[src/rtl/uart_debounce_pkg.sv]
// -----------------------------------------------------------------------------
// uart_debounce_pkg
// Shared types and helpers for the button debounce bank.
//   btn_state_e   : per-channel press-tracking state (RELEASED, PRESSED, LONG)
//   ms_to_cycles  : converts a millisecond interval into clock cycles
//   cnt_width     : bit width able to hold 0..value (never less than 1 bit)
// -----------------------------------------------------------------------------
package uart_debounce_pkg;

    typedef enum logic [1:0] {
        RELEASED = 2'd0,
        PRESSED  = 2'd1,
        LONG     = 2'd2
    } btn_state_e;

    function automatic int ms_to_cycles(input int clk_freq, input int ms);
        return (clk_freq / 1000) * ms;
    endfunction

    // A zero-length interval still needs a 1-bit register to stay legal.
    function automatic int cnt_width(input int value);
        return (value < 1) ? 1 : $clog2(value + 1);
    endfunction

endpackage

[src/rtl/uart_debounce_chan.sv]
// -----------------------------------------------------------------------------
// uart_debounce_chan
// One button channel: 2-FF synchronizer, debounce counter, and a small FSM
// that generates press / release / long-press / auto-repeat pulses.
// Ports:
//   clk, rst        : clock, asynchronous active-high reset
//   btn_raw         : raw active-low button input (asynchronous)
//   btn_level       : debounced level, active-low
//   btn_level_next  : next-state debounced level (feeds the bank-wide OR)
//   press_pulse     : one cycle on debounced 1->0
//   release_pulse   : one cycle on debounced 0->1
//   long_pulse      : one cycle when the long-press threshold is reached
//   repeat_pulse    : one cycle every REPEAT_CYC cycles while long-pressed
// -----------------------------------------------------------------------------
module uart_debounce_chan
    import uart_debounce_pkg::*;
#(
    parameter int HOLD_CYC   = 5,
    parameter int LONG_CYC   = 20,
    parameter int REPEAT_CYC = 8
) (
    input  logic clk,
    input  logic rst,
    input  logic btn_raw,
    output logic btn_level,
    output logic btn_level_next,
    output logic press_pulse,
    output logic release_pulse,
    output logic long_pulse,
    output logic repeat_pulse
);

    localparam int DEB_W = cnt_width(HOLD_CYC);
    localparam int HLD_W = cnt_width(LONG_CYC);
    localparam int REP_W = cnt_width(REPEAT_CYC);

    localparam logic [DEB_W-1:0] DEB_LAST = DEB_W'(HOLD_CYC - 1);
    localparam logic [HLD_W-1:0] HLD_LAST = HLD_W'(LONG_CYC - 1);
    localparam logic [REP_W-1:0] REP_LAST = REP_W'(REPEAT_CYC - 1);
    localparam logic [DEB_W-1:0] DEB_ONE  = DEB_W'(1);
    localparam logic [HLD_W-1:0] HLD_ONE  = HLD_W'(1);
    localparam logic [REP_W-1:0] REP_ONE  = REP_W'(1);

    logic             s1_q, s1_d;
    logic             s2_q, s2_d;
    logic             level_q, level_d;
    logic [DEB_W-1:0] deb_q, deb_d;
    logic [HLD_W-1:0] hold_q, hold_d;
    logic [REP_W-1:0] rep_q, rep_d;
    btn_state_e       state_q, state_d;
    logic             press_q, press_d;
    logic             release_q, release_d;
    logic             long_q, long_d;
    logic             repeat_q, repeat_d;

    always_comb begin
        s1_d      = btn_raw;
        s2_d      = s1_q;
        level_d   = level_q;
        deb_d     = '0;
        state_d   = state_q;
        hold_d    = hold_q;
        rep_d     = rep_q;
        long_d    = 1'b0;
        repeat_d  = 1'b0;

        // Any sample that agrees with the current level restarts the count,
        // so only HOLD_CYC consecutive disagreeing samples commit a change.
        if (s2_q != level_q) begin
            if (deb_q == DEB_LAST) begin
                level_d = s2_q;
            end else begin
                deb_d = deb_q + DEB_ONE;
            end
        end

        press_d   = level_q & ~level_d;
        release_d = ~level_q & level_d;

        // A release commit outranks a long/repeat event due on the same edge.
        if (release_d) begin
            state_d = RELEASED;
            hold_d  = '0;
            rep_d   = '0;
        end else if (press_d) begin
            state_d = PRESSED;
            hold_d  = '0;
            rep_d   = '0;
        end else begin
            case (state_q)
                PRESSED: begin
                    if (hold_q == HLD_LAST) begin
                        state_d = LONG;
                        long_d  = 1'b1;
                        hold_d  = '0;
                        rep_d   = '0;
                    end else begin
                        hold_d = hold_q + HLD_ONE;
                    end
                end
                LONG: begin
                    if (REPEAT_CYC != 0) begin
                        if (rep_q == REP_LAST) begin
                            repeat_d = 1'b1;
                            rep_d    = '0;
                        end else begin
                            rep_d = rep_q + REP_ONE;
                        end
                    end
                end
                default: begin
                    hold_d = '0;
                    rep_d  = '0;
                end
            endcase
        end
    end

    always_ff @(posedge clk or posedge rst) begin
        if (rst) begin
            s1_q      <= 1'b1;
            s2_q      <= 1'b1;
            level_q   <= 1'b1;
            deb_q     <= '0;
            hold_q    <= '0;
            rep_q     <= '0;
            state_q   <= RELEASED;
            press_q   <= 1'b0;
            release_q <= 1'b0;
            long_q    <= 1'b0;
            repeat_q  <= 1'b0;
        end else begin
            s1_q      <= s1_d;
            s2_q      <= s2_d;
            level_q   <= level_d;
            deb_q     <= deb_d;
            hold_q    <= hold_d;
            rep_q     <= rep_d;
            state_q   <= state_d;
            press_q   <= press_d;
            release_q <= release_d;
            long_q    <= long_d;
            repeat_q  <= repeat_d;
        end
    end

    assign btn_level      = level_q;
    assign btn_level_next = level_d;
    assign press_pulse    = press_q;
    assign release_pulse  = release_q;
    assign long_pulse     = long_q;
    assign repeat_pulse   = repeat_q;

endmodule

[src/rtl/uart_debounce_bank.sv]
// -----------------------------------------------------------------------------
// uart_debounce_bank
// Bank of NUM_CH independent debounced buttons with press, release,
// long-press and auto-repeat pulses, plus a registered any-pressed flag.
// Ports:
//   clk, rst       : clock, asynchronous active-high reset
//   btn_raw        : raw active-low buttons [NUM_CH]
//   btn_level      : debounced active-low levels [NUM_CH]
//   press_pulse    : debounced press pulses [NUM_CH]
//   release_pulse  : debounced release pulses [NUM_CH]
//   long_pulse     : long-press pulses [NUM_CH]
//   repeat_pulse   : auto-repeat pulses [NUM_CH]
//   any_pressed    : high while any channel is debounced-pressed
// -----------------------------------------------------------------------------
module uart_debounce_bank
    import uart_debounce_pkg::*;
#(
    parameter int CLK_FREQ  = 27_000_000,
    parameter int HOLD_MS   = 5,
    parameter int NUM_CH    = 4,
    parameter int LONG_MS   = 1000,
    parameter int REPEAT_MS = 200
) (
    input  logic              clk,
    input  logic              rst,
    input  logic [NUM_CH-1:0] btn_raw,
    output logic [NUM_CH-1:0] btn_level,
    output logic [NUM_CH-1:0] press_pulse,
    output logic [NUM_CH-1:0] release_pulse,
    output logic [NUM_CH-1:0] long_pulse,
    output logic [NUM_CH-1:0] repeat_pulse,
    output logic              any_pressed
);

    localparam int HOLD_CYC   = ms_to_cycles(CLK_FREQ, HOLD_MS);
    localparam int LONG_CYC   = ms_to_cycles(CLK_FREQ, LONG_MS);
    localparam int REPEAT_CYC = ms_to_cycles(CLK_FREQ, REPEAT_MS);

    logic [NUM_CH-1:0] level_next;
    logic              any_pressed_q, any_pressed_d;

    for (genvar ch = 0; ch < NUM_CH; ch++) begin : g_chan
        uart_debounce_chan #(
            .HOLD_CYC   (HOLD_CYC),
            .LONG_CYC   (LONG_CYC),
            .REPEAT_CYC (REPEAT_CYC)
        ) u_chan (
            .clk            (clk),
            .rst            (rst),
            .btn_raw        (btn_raw[ch]),
            .btn_level      (btn_level[ch]),
            .btn_level_next (level_next[ch]),
            .press_pulse    (press_pulse[ch]),
            .release_pulse  (release_pulse[ch]),
            .long_pulse     (long_pulse[ch]),
            .repeat_pulse   (repeat_pulse[ch])
        );
    end

    // Built from the next-state levels so the flag changes on the same edge
    // as btn_level rather than one cycle behind it.
    always_comb begin
        any_pressed_d = ~&level_next;
    end

    always_ff @(posedge clk or posedge rst) begin
        if (rst) begin
            any_pressed_q <= 1'b0;
        end else begin
            any_pressed_q <= any_pressed_d;
        end
    end

    assign any_pressed = any_pressed_q;

endmodule

[config.mk]
export PLATFORM = ihp-sg13g2
export DESIGN_NAME = uart_debounce_bank
export DESIGN_NICKNAME = d
export VERILOG_FILES = /design/src/rtl/uart_debounce_pkg.sv /design/src/rtl/uart_debounce_chan.sv /design/src/rtl/uart_debounce_bank.sv
export SDC_FILE = /design/constraint.sdc
export NUM_CORES = 1
export LEC_CHECK = 0
export BUFFER_PORTS_ARGS = -buffer_cell sg13g2_buf_4
export CAP_MARGIN = 15
export CORE_MARGIN = 20
export CORE_UTILIZATION = 57
export DETAILED_ROUTE_END_ITERATION = 7
export GPL_TIMING_DRIVEN = 0
export PLACE_DENSITY = 0.79
export SLEW_MARGIN = 5
export SYNTH_ARGS = -nofsm -noshare
export SYNTH_HDL_FRONTEND = slang
export SYNTH_SLANG_ARGS = --single-unit
export TNS_END_PERCENT = 20
[constraint.sdc]
create_clock -name clk -period 6.7 [get_ports clk]
set_input_delay 1.34 -clock clk [delete_from_list [all_inputs] [get_ports clk]]
set_output_delay 1.34 -clock clk [all_outputs]
set_load 0.005 [all_outputs]
After elaboration in Yosys (flattened, before gate mapping):

Cells that the tools add are included.

* register bits: 301
* output and inout port bits: 21
* logic and storage cells: 219

* $add $sub $neg: 12
* equal/unequal tests: 32
* muxes and demuxes: 100
* bitwise operators: 16
* reductions and logical operators: 14

Operators with widths (number)
* $mux 23: 16
* $mux 25: 12
* $pmux 25 s2: 4
* $pmux 23 s2: 4
* $mux 18: 8
* $add 25x1->25 const B: 4
* $eq 25x25->1 const B: 4
* $add 23x1->23 const B: 4
* $eq 23x23->1 const B: 4
* $add 18x1->18 const B: 4
* $eq 18x18->1 const B: 4
* $mux 1: 40
* $mux 2: 16
* $reduce_bool 3->1: 8
* $ne 4x1->1 const B: 4
* $ne 3x1->1 const B: 4
* $and 1x1->1: 8
* $eq 2x1->1 const B: 4
* $eq 2x2->1 const B: 4
* $not 1->1: 8
* $reduce_and 2->1: 4
* $ne 1x1->1: 4
* $reduce_and 4->1: 1
* $logic_not 1->1: 1

Longest topological paths before layout:

Gate-level depths: netlist of the first run.

* depth after elaboration: 7
* gate-level depth with buffers: 12

Cells and area by module:

From an unflattened synthesis of the first run, not the netlist that was laid out.

* cell total of the unflattened synthesis: 1782
* area total of the unflattened synthesis: 29224.2 um2

By module, submodules not included
* uart_debounce_chan at g_chan[0].u_chan ...: times used 3, cells each 445, area an instance 7295.7 um2, seq. area each 3674.2 um2
* uart_debounce_chan at g_chan[3].u_chan: times used 1, cells each 444, area an instance 7271.9 um2, seq. area each 3674.2 um2
* uart_debounce_bank: times used 1, cells each 3, area an instance 65.3 um2, seq. area each 49.0 um2

Worst setup path after synthesis of the first run:

Ideal clock, no wire load.

* path kind: register to output
* from: register g_chan[1].u_chan.level_q
* to: output btn_level[1]
* arrival time: 0.378 ns
* slack: 4.982 ns
* cell stages (with the launch flop): 4
* path through: dfrbpq_1 -> buf_1 -> inv_1 -> buf_1

RTL lines
* start: declaration: line uart_debounce_chan.sv:46 `logic level_q, level_d;`
* start signal: assignment: line uart_debounce_chan.sv:135 `level_q <= level_d;`
* end: declaration: line uart_debounce_bank.sv:27 `output logic [NUM_CH-1:0] btn_level,`

No word-level cell between the ends.

==> results of run 1 <==
## area by class of cell
cell class,count,area (um^2),share of cell area
plain buffers,304,2740,0.0814
clock buffers,50,2050,0.0608
inverters,79,430,0.0128
multi-input cells,1264,12600,0.373
flip-flops and latches,301,14700,0.437
repair buffers,133,1150,0.0342
## critical path: stages
cell and delay (ns):
buf_4 0.06, inv_1 0.04, buf_1 0.18, buf_1 0.19
buf_1 0.25, buf_1 0.27, buf_1 0.26
## sequential cells by signal, indices dropped and copies added, names as in the netlist
register and count:
g_chan.u_chan.hold_q 100, g_chan.u_chan.rep_q 92, g_chan.u_chan.deb_q 72, g_chan.u_chan.state_q 8, g_chan.u_chan.btn_level 4, g_chan.u_chan.long_pulse 4
g_chan.u_chan.press_pulse 4, g_chan.u_chan.release_pulse 4, g_chan.u_chan.repeat_pulse 4, g_chan.u_chan.s1_q 4, g_chan.u_chan.s2_q 4, any_pressed 1
## cells by family after synthesis
family,count (synthesis),synth area share
AOI/OAI and AO/OA,360,0.114
xor gates and xnor gates,113,0.0538
buffers and inverters,383,0.104
DFF,301,0.483
muxes,7,0.00416
and+or+nand+nor,784,0.241
## power groups by stage
stage                     logic [W]  clock network (W)  registers (W)
after floorplan           0.0000334                  0        0.00250
after global placement    0.0000439                  0        0.00251
after detailed placement  0.0000544                  0        0.00246
after CTS                 0.0000549            0.00150        0.00244
after global routing      0.0000601            0.00157        0.00244
final                     0.0000538            0.00150        0.00244
## routing by layer
layer,up-vias,GRT usage
Metal1,7087,-
Metal2,6255,0.237
Metal3,340,0.135
Metal4,0,0.000940
Metal5,-,0
## how the worst max path moves through the flow
stage	slack, ns	endpoint	depth (start not counted)
2_1_floorplan	0.08	any_pressed	1
3_3_place_gp	-1.96	g_chan[0].u_chan.rep_q[17]	2
3_5_place_dp	3.89	g_chan[1].u_chan.deb_q[14]	7
4_1_cts	4.22	g_chan[1].u_chan.deb_q[16]	7
5_1_grt	4.15	g_chan[1].u_chan.deb_q[17]	7
6_report	4.23	g_chan[0].u_chan.deb_q[6]	7
## through the flow
| step | util | setup slack [ns] | hold slack (ns) | cells | total power [W] |
|---|---|---|---|---|---|
| after floorplan | - | 0.0760 | 0.184 | 1948 | 0.00253 |
| after global placement | 0.590 | -1.96 | 0.186 | 1974 | 0.00256 |
| after detailed placement | 0.605 | 3.89 | 0.186 | 2081 | 0.00252 |
| after CTS | 0.644 | 4.22 | 0.193 | 2131 | 0.00400 |
| after global routing | 0.644 | 4.15 | 0.194 | 2131 | 0.00407 |
| final | 0.644 | 4.23 | 0.191 | 2131 | 0.00399 |
## synth_stat cells
| library cell | count |
|---|---|
| a21o_1 | 52 |
| a21oi_1 | 115 |
| a21oi_2 | 1 |
| a22oi_1 | 12 |
| and2_1 | 37 |
| and3_1 | 18 |
| and4_1 | 25 |
| buf_1 | 168 |
| buf_2 | 101 |
| buf_4 | 24 |
| buf_8 | 11 |
| dfrbpq_1 | 301 |
| inv_1 | 79 |
| mux2_1 | 7 |
| nand2_1 | 142 |
| nand2b_1 | 23 |
| nand3_1 | 88 |
| nand3b_1 | 22 |
| nand4_1 | 76 |
| nor2_1 | 176 |
| nor2_2 | 2 |
| nor2b_1 | 17 |
| nor3_1 | 48 |
| nor3_2 | 9 |
| nor4_1 | 32 |
| nor4_2 | 6 |
| o21ai_1 | 180 |
| or2_1 | 17 |
| or3_1 | 36 |
| or4_1 | 10 |
| xnor2_1 | 52 |
| xor2_1 | 61 |
==> impl_metrics.env, run 1 <==
export IMPL_vias=13700
export IMPL_layout_min_cycle_time_ns=2.47
export IMPL_drc_errors=0
export IMPL_antenna_cells=0
export IMPL_synth_yosys_warnings=1
export IMPL_avgSynthCellArea_um2=15.7
export IMPL_top_layer_used="Metal4"
export IMPL_fin_area_um2=33700
export IMPL_ios=27
export IMPL_hold_path_class="reg2reg"
export IMPL_die_x_um=271
export IMPL_wl_metal4_um=1820
export IMPL_ir_drop_v=0.00191
export IMPL_ys_seq_area_frac=0.483
export IMPL_drv_cap=0
export IMPL_overflow=0
export IMPL_path_max_fanout=8
export IMPL_nWellTaps=0
export IMPL_finClkSkew_ns=0.0107
export IMPL_cts_setup_buffers=0
export IMPL_hold_violations=0
export IMPL_wire_per_inst_um=23.8
export IMPL_drv_fanout=0
export IMPL_row_count=60
export IMPL_cts_resized=0
export IMPL_wl_um=50800
export IMPL_syn_inst=1948
export IMPL_dp_hpwl_um=37300
export IMPL_cts_root_buf="buf_8"
export IMPL_syn_cell_area_um2=30500
export IMPL_die_h_um=271
export IMPL_final_cell_mix="dfrbpq_1, buf_1, o21ai_1"
export IMPL_vias_per_cell=6.42
export IMPL_synth_top_area_share=0.483
export IMPL_numClockSinks=301
export IMPL_switchingPower_w=0.000563
export IMPL_setup_viol=0
export IMPL_slew_violations=0
export IMPL_io_buffers=26
export IMPL_clockBufferDepth=3
export IMPL_slew_headroom=0.861
export IMPL_hold_path_depth=0
export IMPL_dieArea_um2=73600
export IMPL_grt_first_pass_wirelength_um=83500
export IMPL_metal2_length_um=27800
export IMPL_worst_setup_path_end_kind="async pin"
export IMPL_path_clk_slew_ns=0.02
export IMPL_synth_cell_type_count=32
export IMPL_htreeDepth=3
export IMPL_synth_top_area_cell="dfrbpq_1"
export IMPL_areaGrowthSynthToFinish_pct=10.5
export IMPL_initial_core_util=0.583
export IMPL_r2r_setup_slack_ns=4.58
export IMPL_place_area_um2=31700
export IMPL_p_int_w=0.00343
export IMPL_ant_nets=0
export IMPL_sw_frac_of_total=0.141
export IMPL_cp_arrival_ns=2.59
export IMPL_cts_buffers=47
export IMPL_leakage_nw=1360
export IMPL_timing_rr_start="g_chan[2].u_chan.deb_q[12]"
export IMPL_worst_pin_slew_ns=0.349
export IMPL_cp_startpoint="rst"
export IMPL_syn_nets=1954
export IMPL_fin_tns_setup_ns=0
export IMPL_period_share=0.369
export IMPL_r2r_end="g_chan[2].u_chan.hold_q[11]"
export IMPL_cts_tree="done"
export IMPL_first_pass_iters=5
export IMPL_power_density_nw_per_um2=118
export IMPL_clk_latency_ns=0.31
export IMPL_ys_top_cells_by_area="dfrbpq_1, o21ai_1, nor2_1"
export IMPL_wl_metal3_um=21200
export IMPL_grt_setup_unrepaired="false"
export IMPL_fmax_mhz=404
export IMPL_reg2reg_depth=13
export IMPL_n_fill_cell=2545
export IMPL_grt_usage=0.0904
export IMPL_holdPathEnd="g_chan[2].u_chan.s2_q"
export IMPL_grt_max_degree=9
export IMPL_final_common_cell="dfrbpq_1"
export IMPL_pwr_share_seq=0.612
export IMPL_grt_pass1_vias=13600
export IMPL_worstPathRequired_ns=6.82
export IMPL_fin_nets=2136
export IMPL_coreArea_um2=52400
export IMPL_synth_seq_cells=301
export IMPL_gp_congestion=0.468
export IMPL_drive_gt1_frac=0.108
export IMPL_antenna_found_initial=2
export IMPL_critPathLaunchType="input port"
export IMPL_path_class="in2async"
export IMPL_drt_first_iter_violations=744
export IMPL_p_comb_frac=0.013
export IMPL_hold_buffers=0
export IMPL_hp_start="g_chan[2].u_chan.s1_q"
export IMPL_status="finished, final reports clean"
export IMPL_clockPowerShare=0.375
Note: power is estimated with default switching activity, not from simulation.
==> run 2: changes to the inputs <==
- clock period: 6.7 -> 2.2 ns (I/O delays scaled with it)
==> impl_metrics.env, run 2 (synthesis gave the netlist of run 1 again) <==
export IMPL_path_clk_slew_ns=0.02
export IMPL_dieArea_um2=73600
export IMPL_vias=13600
export IMPL_setup_viol=0
export IMPL_grt_max_degree=9
export IMPL_io_buffers=26
export IMPL_dp_hpwl_um=37000
export IMPL_die_x_um=271
export IMPL_max_stage_delay_ns=0.21
export IMPL_areaGrowthSynthToFinish_pct=10.5
export IMPL_wire_per_inst_um=23.7
export IMPL_first_pass_iters=5
export IMPL_grt_usage=0.0892
export IMPL_ir_drop_v=0.00787
export IMPL_nWellTaps=0
export IMPL_crit_chain="buf_4 > nor4_1 > nand3b_1 > nor4_2 > buf_4 > buf_2 > o21ai_1 > buf_4 > buf_1 > buf_8 > buf_1 > o21ai_1 > a21oi_1"
export IMPL_critPathLaunchType="flip-flop"
export IMPL_status="finished, final reports clean"
export IMPL_cp_common_cell="buf_4"
export IMPL_top_regs="g_chan.u_chan.hold_q (100), g_chan.u_chan.rep_q (92), g_chan.u_chan.deb_q (72)"
export IMPL_slew_violations=0
export IMPL_final_cell_mix="dfrbpq_1, buf_1, o21ai_1"
export IMPL_cp_arrival_ns=2.19
export IMPL_antenna_cells=0
export IMPL_final_core_util=0.644
export IMPL_multi_input_comb_area_um2=12600
export IMPL_crit_slowest_cell="nor4_2"
export IMPL_clk_latency_ns=0.31
export IMPL_grt_setup_unrepaired="false"
export IMPL_path_max_fanout=8
export IMPL_drive_gt1_frac=0.109
export IMPL_finClkSkew_ns=0.0115
export IMPL_place_inst=2079
export IMPL_fin_tns_setup_ns=0
export IMPL_top_register="g_chan.u_chan.hold_q"
export IMPL_final_common_cell="dfrbpq_1"
export IMPL_drv_cap=0
export IMPL_cts_tree="done"
export IMPL_whs_ns=0.191
export IMPL_worst_pin_slew_ns=0.355
export IMPL_wl_um=50400
export IMPL_hold_violations=0
export IMPL_initial_core_util=0.583
export IMPL_clockBufferDepth=3
export IMPL_leakage_nw=1360
export IMPL_numClockSinks=301
export IMPL_worst_setup_path_end_kind="flip-flop"
export IMPL_overflow=0
export IMPL_path_class="reg2reg"
export IMPL_slew_headroom=0.859
export IMPL_largest_reg_flops=100
export IMPL_cts_root_buf="buf_8"
export IMPL_drt_first_iter_violations=714
export IMPL_layout_min_cycle_time_ns=2.02
export IMPL_antenna_found_initial=0
export IMPL_fmax_mhz=496
export IMPL_ant_nets=0
export IMPL_ios=27
export IMPL_drv_fanout=0
export IMPL_n_fill_cell=2537
export IMPL_coreArea_um2=52400
export IMPL_die_h_um=271
export IMPL_worstPathRequired_ns=2.37
export IMPL_cts_buffers=47
export IMPL_row_count=60
export IMPL_htreeDepth=3
export IMPL_final_cells=2130
export IMPL_grt_first_pass_wirelength_um=82500
export IMPL_power_density_nw_per_um2=360
export IMPL_period_share=0.917
export IMPL_grt_pass1_vias=13400
export IMPL_drc_errors=0
export IMPL_fin_nets=2135
export IMPL_hold_buffers=0
export IMPL_gp_congestion=0.468
export IMPL_regArea_um2=14700
export IMPL_vias_per_cell=6.38
export IMPL_hold_path_class="reg2reg"
run 2: critical path: cells and delay by family (launching register included):
kind                   cells  cell delay (ns)
AOI/OAI and AO/OA          3             0.30
buffers and inverters      7             0.87
and+or+nand+nor            3             0.55
DFF                        1             0.16
run 2: power breakdown:
part	internal, W	switching (W)	total [W]
sequential	0.00743	0.00000450	0.00744
clock	0.00297	0.00158	0.00454
combinational	0.0000433	0.000120	0.000163
run 2: timing repair:
action / CTS / global route
resized for setup: 0 / 1
setup buffers: 0 / 1
endpoints found under the setup margin: 0 / 8
run 2: path summary, 6_finish.rpt:
| kind | from | depth (start not counted) | endpoint | slack [ns] |
|---|---|---|---|---|
| min in group asynchronous | rst | 3 | g_chan[1].u_chan.rep_q[0] | 0.50 |
| hold / removal | g_chan[2].u_chan.s1_q | 0 | g_chan[2].u_chan.s2_q | 0.19 |
| hold reg to reg | g_chan[2].u_chan.s1_q | 0 | g_chan[2].u_chan.s2_q | 0.19 |
| setup reg to reg | g_chan[2].u_chan.deb_q[12] | 13 | g_chan[2].u_chan.hold_q[17] | 0.18 |
| max in group asynchronous | rst | 7 | g_chan[1].u_chan.deb_q[17] | 0.70 |
| setup / recovery | g_chan[2].u_chan.deb_q[12] | 13 | g_chan[2].u_chan.hold_q[17] | 0.18 |
run 2: layout make-up:
cell class / instances / share of cell area
clock buffers: 50 / 0.0608
plain buffers: 304 / 0.0814
multi-input cells: 1264 / 0.373
repair buffers: 132 / 0.0341
flip-flops and latches: 301 / 0.437
inverters: 79 / 0.0129
run 2: routing by layer:
layer	up-vias	GRT usage	wire length, um
Metal1	7088	-	-
Metal2	6150	0.231	27600
Metal3	346	0.134	21000
Metal4	0	0.00206	1780
Metal5	-	0	0
run 2: per-stage QoR:
step                      setup WS [ns]  instance area (um^2)  power (W)
after global placement           -0.420                 30900    0.00766
after floorplan                   0.239                 30500    0.00761
after global routing             0.0548                 33700     0.0124
final                             0.183                 33700     0.0121
after CTS                         0.122                 33700     0.0122
after detailed placement          0.120                 31700    0.00766
==> run 3: changes to the inputs <==
- BUFFER_PORTS_ARGS: -buffer_cell sg13g2_buf_4 -> unset
- DONT_BUFFER_PORTS: unset -> 1
- PLACE_DENSITY: 0.79 -> 0.78
==> impl_metrics.env, run 3 (synthesis gave the netlist of run 1 again) <==
export IMPL_hold_path_depth=1
export IMPL_max_stage_delay_ns=0.20
export IMPL_grt_pass1_vias=13400
export IMPL_status="finished, final reports clean"
export IMPL_drt_first_iter_violations=747
export IMPL_top_regs="g_chan.u_chan.hold_q (100), g_chan.u_chan.rep_q (92), g_chan.u_chan.deb_q (72)"
export IMPL_crit_family="buffers and inverters"
export IMPL_path_max_fanout=8
export IMPL_vias_per_cell=6.40
export IMPL_sw_frac_of_total=0.140
export IMPL_gp_congestion=0.473
export IMPL_path_clk_slew_ns=0.03
export IMPL_fin_ws_ns=0.172
export IMPL_crit_chain="buf_4 > nor4_1 > nand3b_1 > nor4_2 > buf_4 > buf_2 > o21ai_1 > buf_4 > buf_1 > buf_8 > buf_1 > o21ai_1 > a21oi_1"
export IMPL_slew_headroom=0.852
export IMPL_r2r_end="g_chan[2].u_chan.hold_q[11]"
export IMPL_top_register="g_chan.u_chan.hold_q"
export IMPL_initial_core_util=0.583
export IMPL_hp_start="btn_raw[1]"
export IMPL_p_int_w=0.0104
export IMPL_multi_input_comb_area_um2=12600
export IMPL_clockPowerShare=0.374
export IMPL_cp_arrival_ns=2.21
export IMPL_clk_latency_ns=0.31
export IMPL_pwr_share_seq=0.613
export IMPL_overflow=0
export IMPL_leakage_nw=1370
export IMPL_slew_violations=0
export IMPL_coreArea_um2=52400
export IMPL_worstPathRequired_ns=2.38
export IMPL_grt_max_degree=9
export IMPL_antenna_cells=0
export IMPL_power_w=0.0121
export IMPL_n_fill_cell=2602
export IMPL_setup_viol=0
export IMPL_layout_min_cycle_time_ns=2.03
export IMPL_io_buffers=0
export IMPL_hold_violations=0
export IMPL_worst_setup_path_end_kind="flip-flop"
export IMPL_htreeDepth=3
export IMPL_numClockSinks=301
export IMPL_grt_usage=0.0901
export IMPL_crit_slowest_cell="nor4_1"
export IMPL_r2r_setup_slack_ns=0.17
export IMPL_ir_drop_v=0.00597
export IMPL_dp_hpwl_um=37000
export IMPL_regArea_um2=14700
export IMPL_drv_cap=0
export IMPL_power_density_nw_per_um2=364
export IMPL_final_cells=2108
export IMPL_place_ws_ns=0.115
export IMPL_clockBufferDepth=3
export IMPL_fin_nets=2113
export IMPL_die_h_um=271
export IMPL_holdPathEnd="g_chan[1].u_chan.s1_q"
export IMPL_row_count=60
export IMPL_critPathLaunchType="flip-flop"
export IMPL_timing_rr_start="g_chan[2].u_chan.deb_q[12]"
export IMPL_hold_path_class="in2reg"
export IMPL_cts_buffers=47
export IMPL_final_common_cell="dfrbpq_1"
export IMPL_dieArea_um2=73600
export IMPL_drc_errors=0
export IMPL_cts_root_buf="buf_8"
export IMPL_grt_setup_unrepaired="false"
export IMPL_reg2reg_depth=13
export IMPL_fmax_mhz=493
export IMPL_worst_pin_slew_ns=0.372
export IMPL_largest_reg_flops=100
export IMPL_switchingPower_w=0.00169
export IMPL_antenna_found_initial=0
export IMPL_final_core_util=0.637
export IMPL_grt_first_pass_wirelength_um=83100
export IMPL_ant_nets=0
export IMPL_finClkSkew_ns=0.00886
export IMPL_drv_fanout=0
export IMPL_cts_tree="done"
export IMPL_final_cell_mix="dfrbpq_1, buf_1, o21ai_1"
export IMPL_cp_common_cell="buf_4"
export IMPL_path_class="reg2reg"
export IMPL_cp_buffers_inverters=7
export IMPL_nWellTaps=0
export IMPL_period_share=0.922
export IMPL_die_x_um=271
export IMPL_vias=13500
export IMPL_wire_per_inst_um=23.9
export IMPL_ios=27
export IMPL_place_inst=2057
export IMPL_areaGrowthSynthToFinish_pct=9.36
export IMPL_drive_gt1_frac=0.0977
export IMPL_p_comb_frac=0.013
export IMPL_wl_um=50300
export IMPL_first_pass_iters=4
run 3: power groups by stage:
stage / sequential, W / clock [W] / combinational, W
floorplan: 0.00751 / 0 / 0.000102
global placement: 0.00752 / 0 / 0.000129
detailed placement: 0.00750 / 0 / 0.000162
CTS: 0.00743 / 0.00458 / 0.000163
global route: 0.00743 / 0.00477 / 0.000179
finish: 0.00744 / 0.00454 / 0.000159
run 3: timing repair:
item | in CTS | in global routing
hold buffers | 0 | 0
resized for setup | 0 | 1
setup buffers | 0 | 1
endpoints found under the setup margin | 0 | 7
run 3: worst max-delay path by stage:
stage / startpoint / to / slack (ns) / cells past startpoint
finish: g_chan[2].u_chan.deb_q[12] / g_chan[2].u_chan.hold_q[11] / 0.17 / 13
global route: g_chan[2].u_chan.deb_q[1] / g_chan[2].u_chan.hold_q[18] / 0.05 / 14
CTS: g_chan[2].u_chan.deb_q[12] / g_chan[2].u_chan.hold_q[16] / 0.11 / 13
detailed placement: g_chan[2].u_chan.deb_q[12] / g_chan[2].u_chan.hold_q[12] / 0.11 / 13
global placement: rst / g_chan[0].u_chan.rep_q[21] / -0.38 / 1
floorplan: rst / any_pressed / 0.24 / 1
run 3: area by class of cell:
| class | instances | area share |
|---|---|---|
| Inverter | 79 | 0.0131 |
| Timing Repair Buffer | 110 | 0.0240 |
| Buffer | 304 | 0.0822 |
| Multi-Input combinational cell | 1264 | 0.377 |
| Clock buffer | 50 | 0.0614 |
| Sequential cell | 301 | 0.442 |
run 3: per-layer routing:
layer | routed length [um] | vias to the layer above | GRT usage
Metal4 | 1660 | 2 | 0.00147
Metal3 | 21600 | 308 | 0.139
Metal1 | - | 7051 | -
Metal2 | 27100 | 6135 | 0.230
Metal5 | 11 | - | 0
run 3: through the flow:
stage | hold WS [ns] | instance area, um^2 | TNS, ns
6_report | 0.184 | 33400 | 0
5_1_grt | 0.146 | 33400 | 0
4_1_cts | 0.158 | 33400 | 0
3_5_place_dp | 0.185 | 31300 | 0
3_3_place_gp | 0.187 | 30500 | -78.19
2_1_floorplan | 0.184 | 30500 | 0
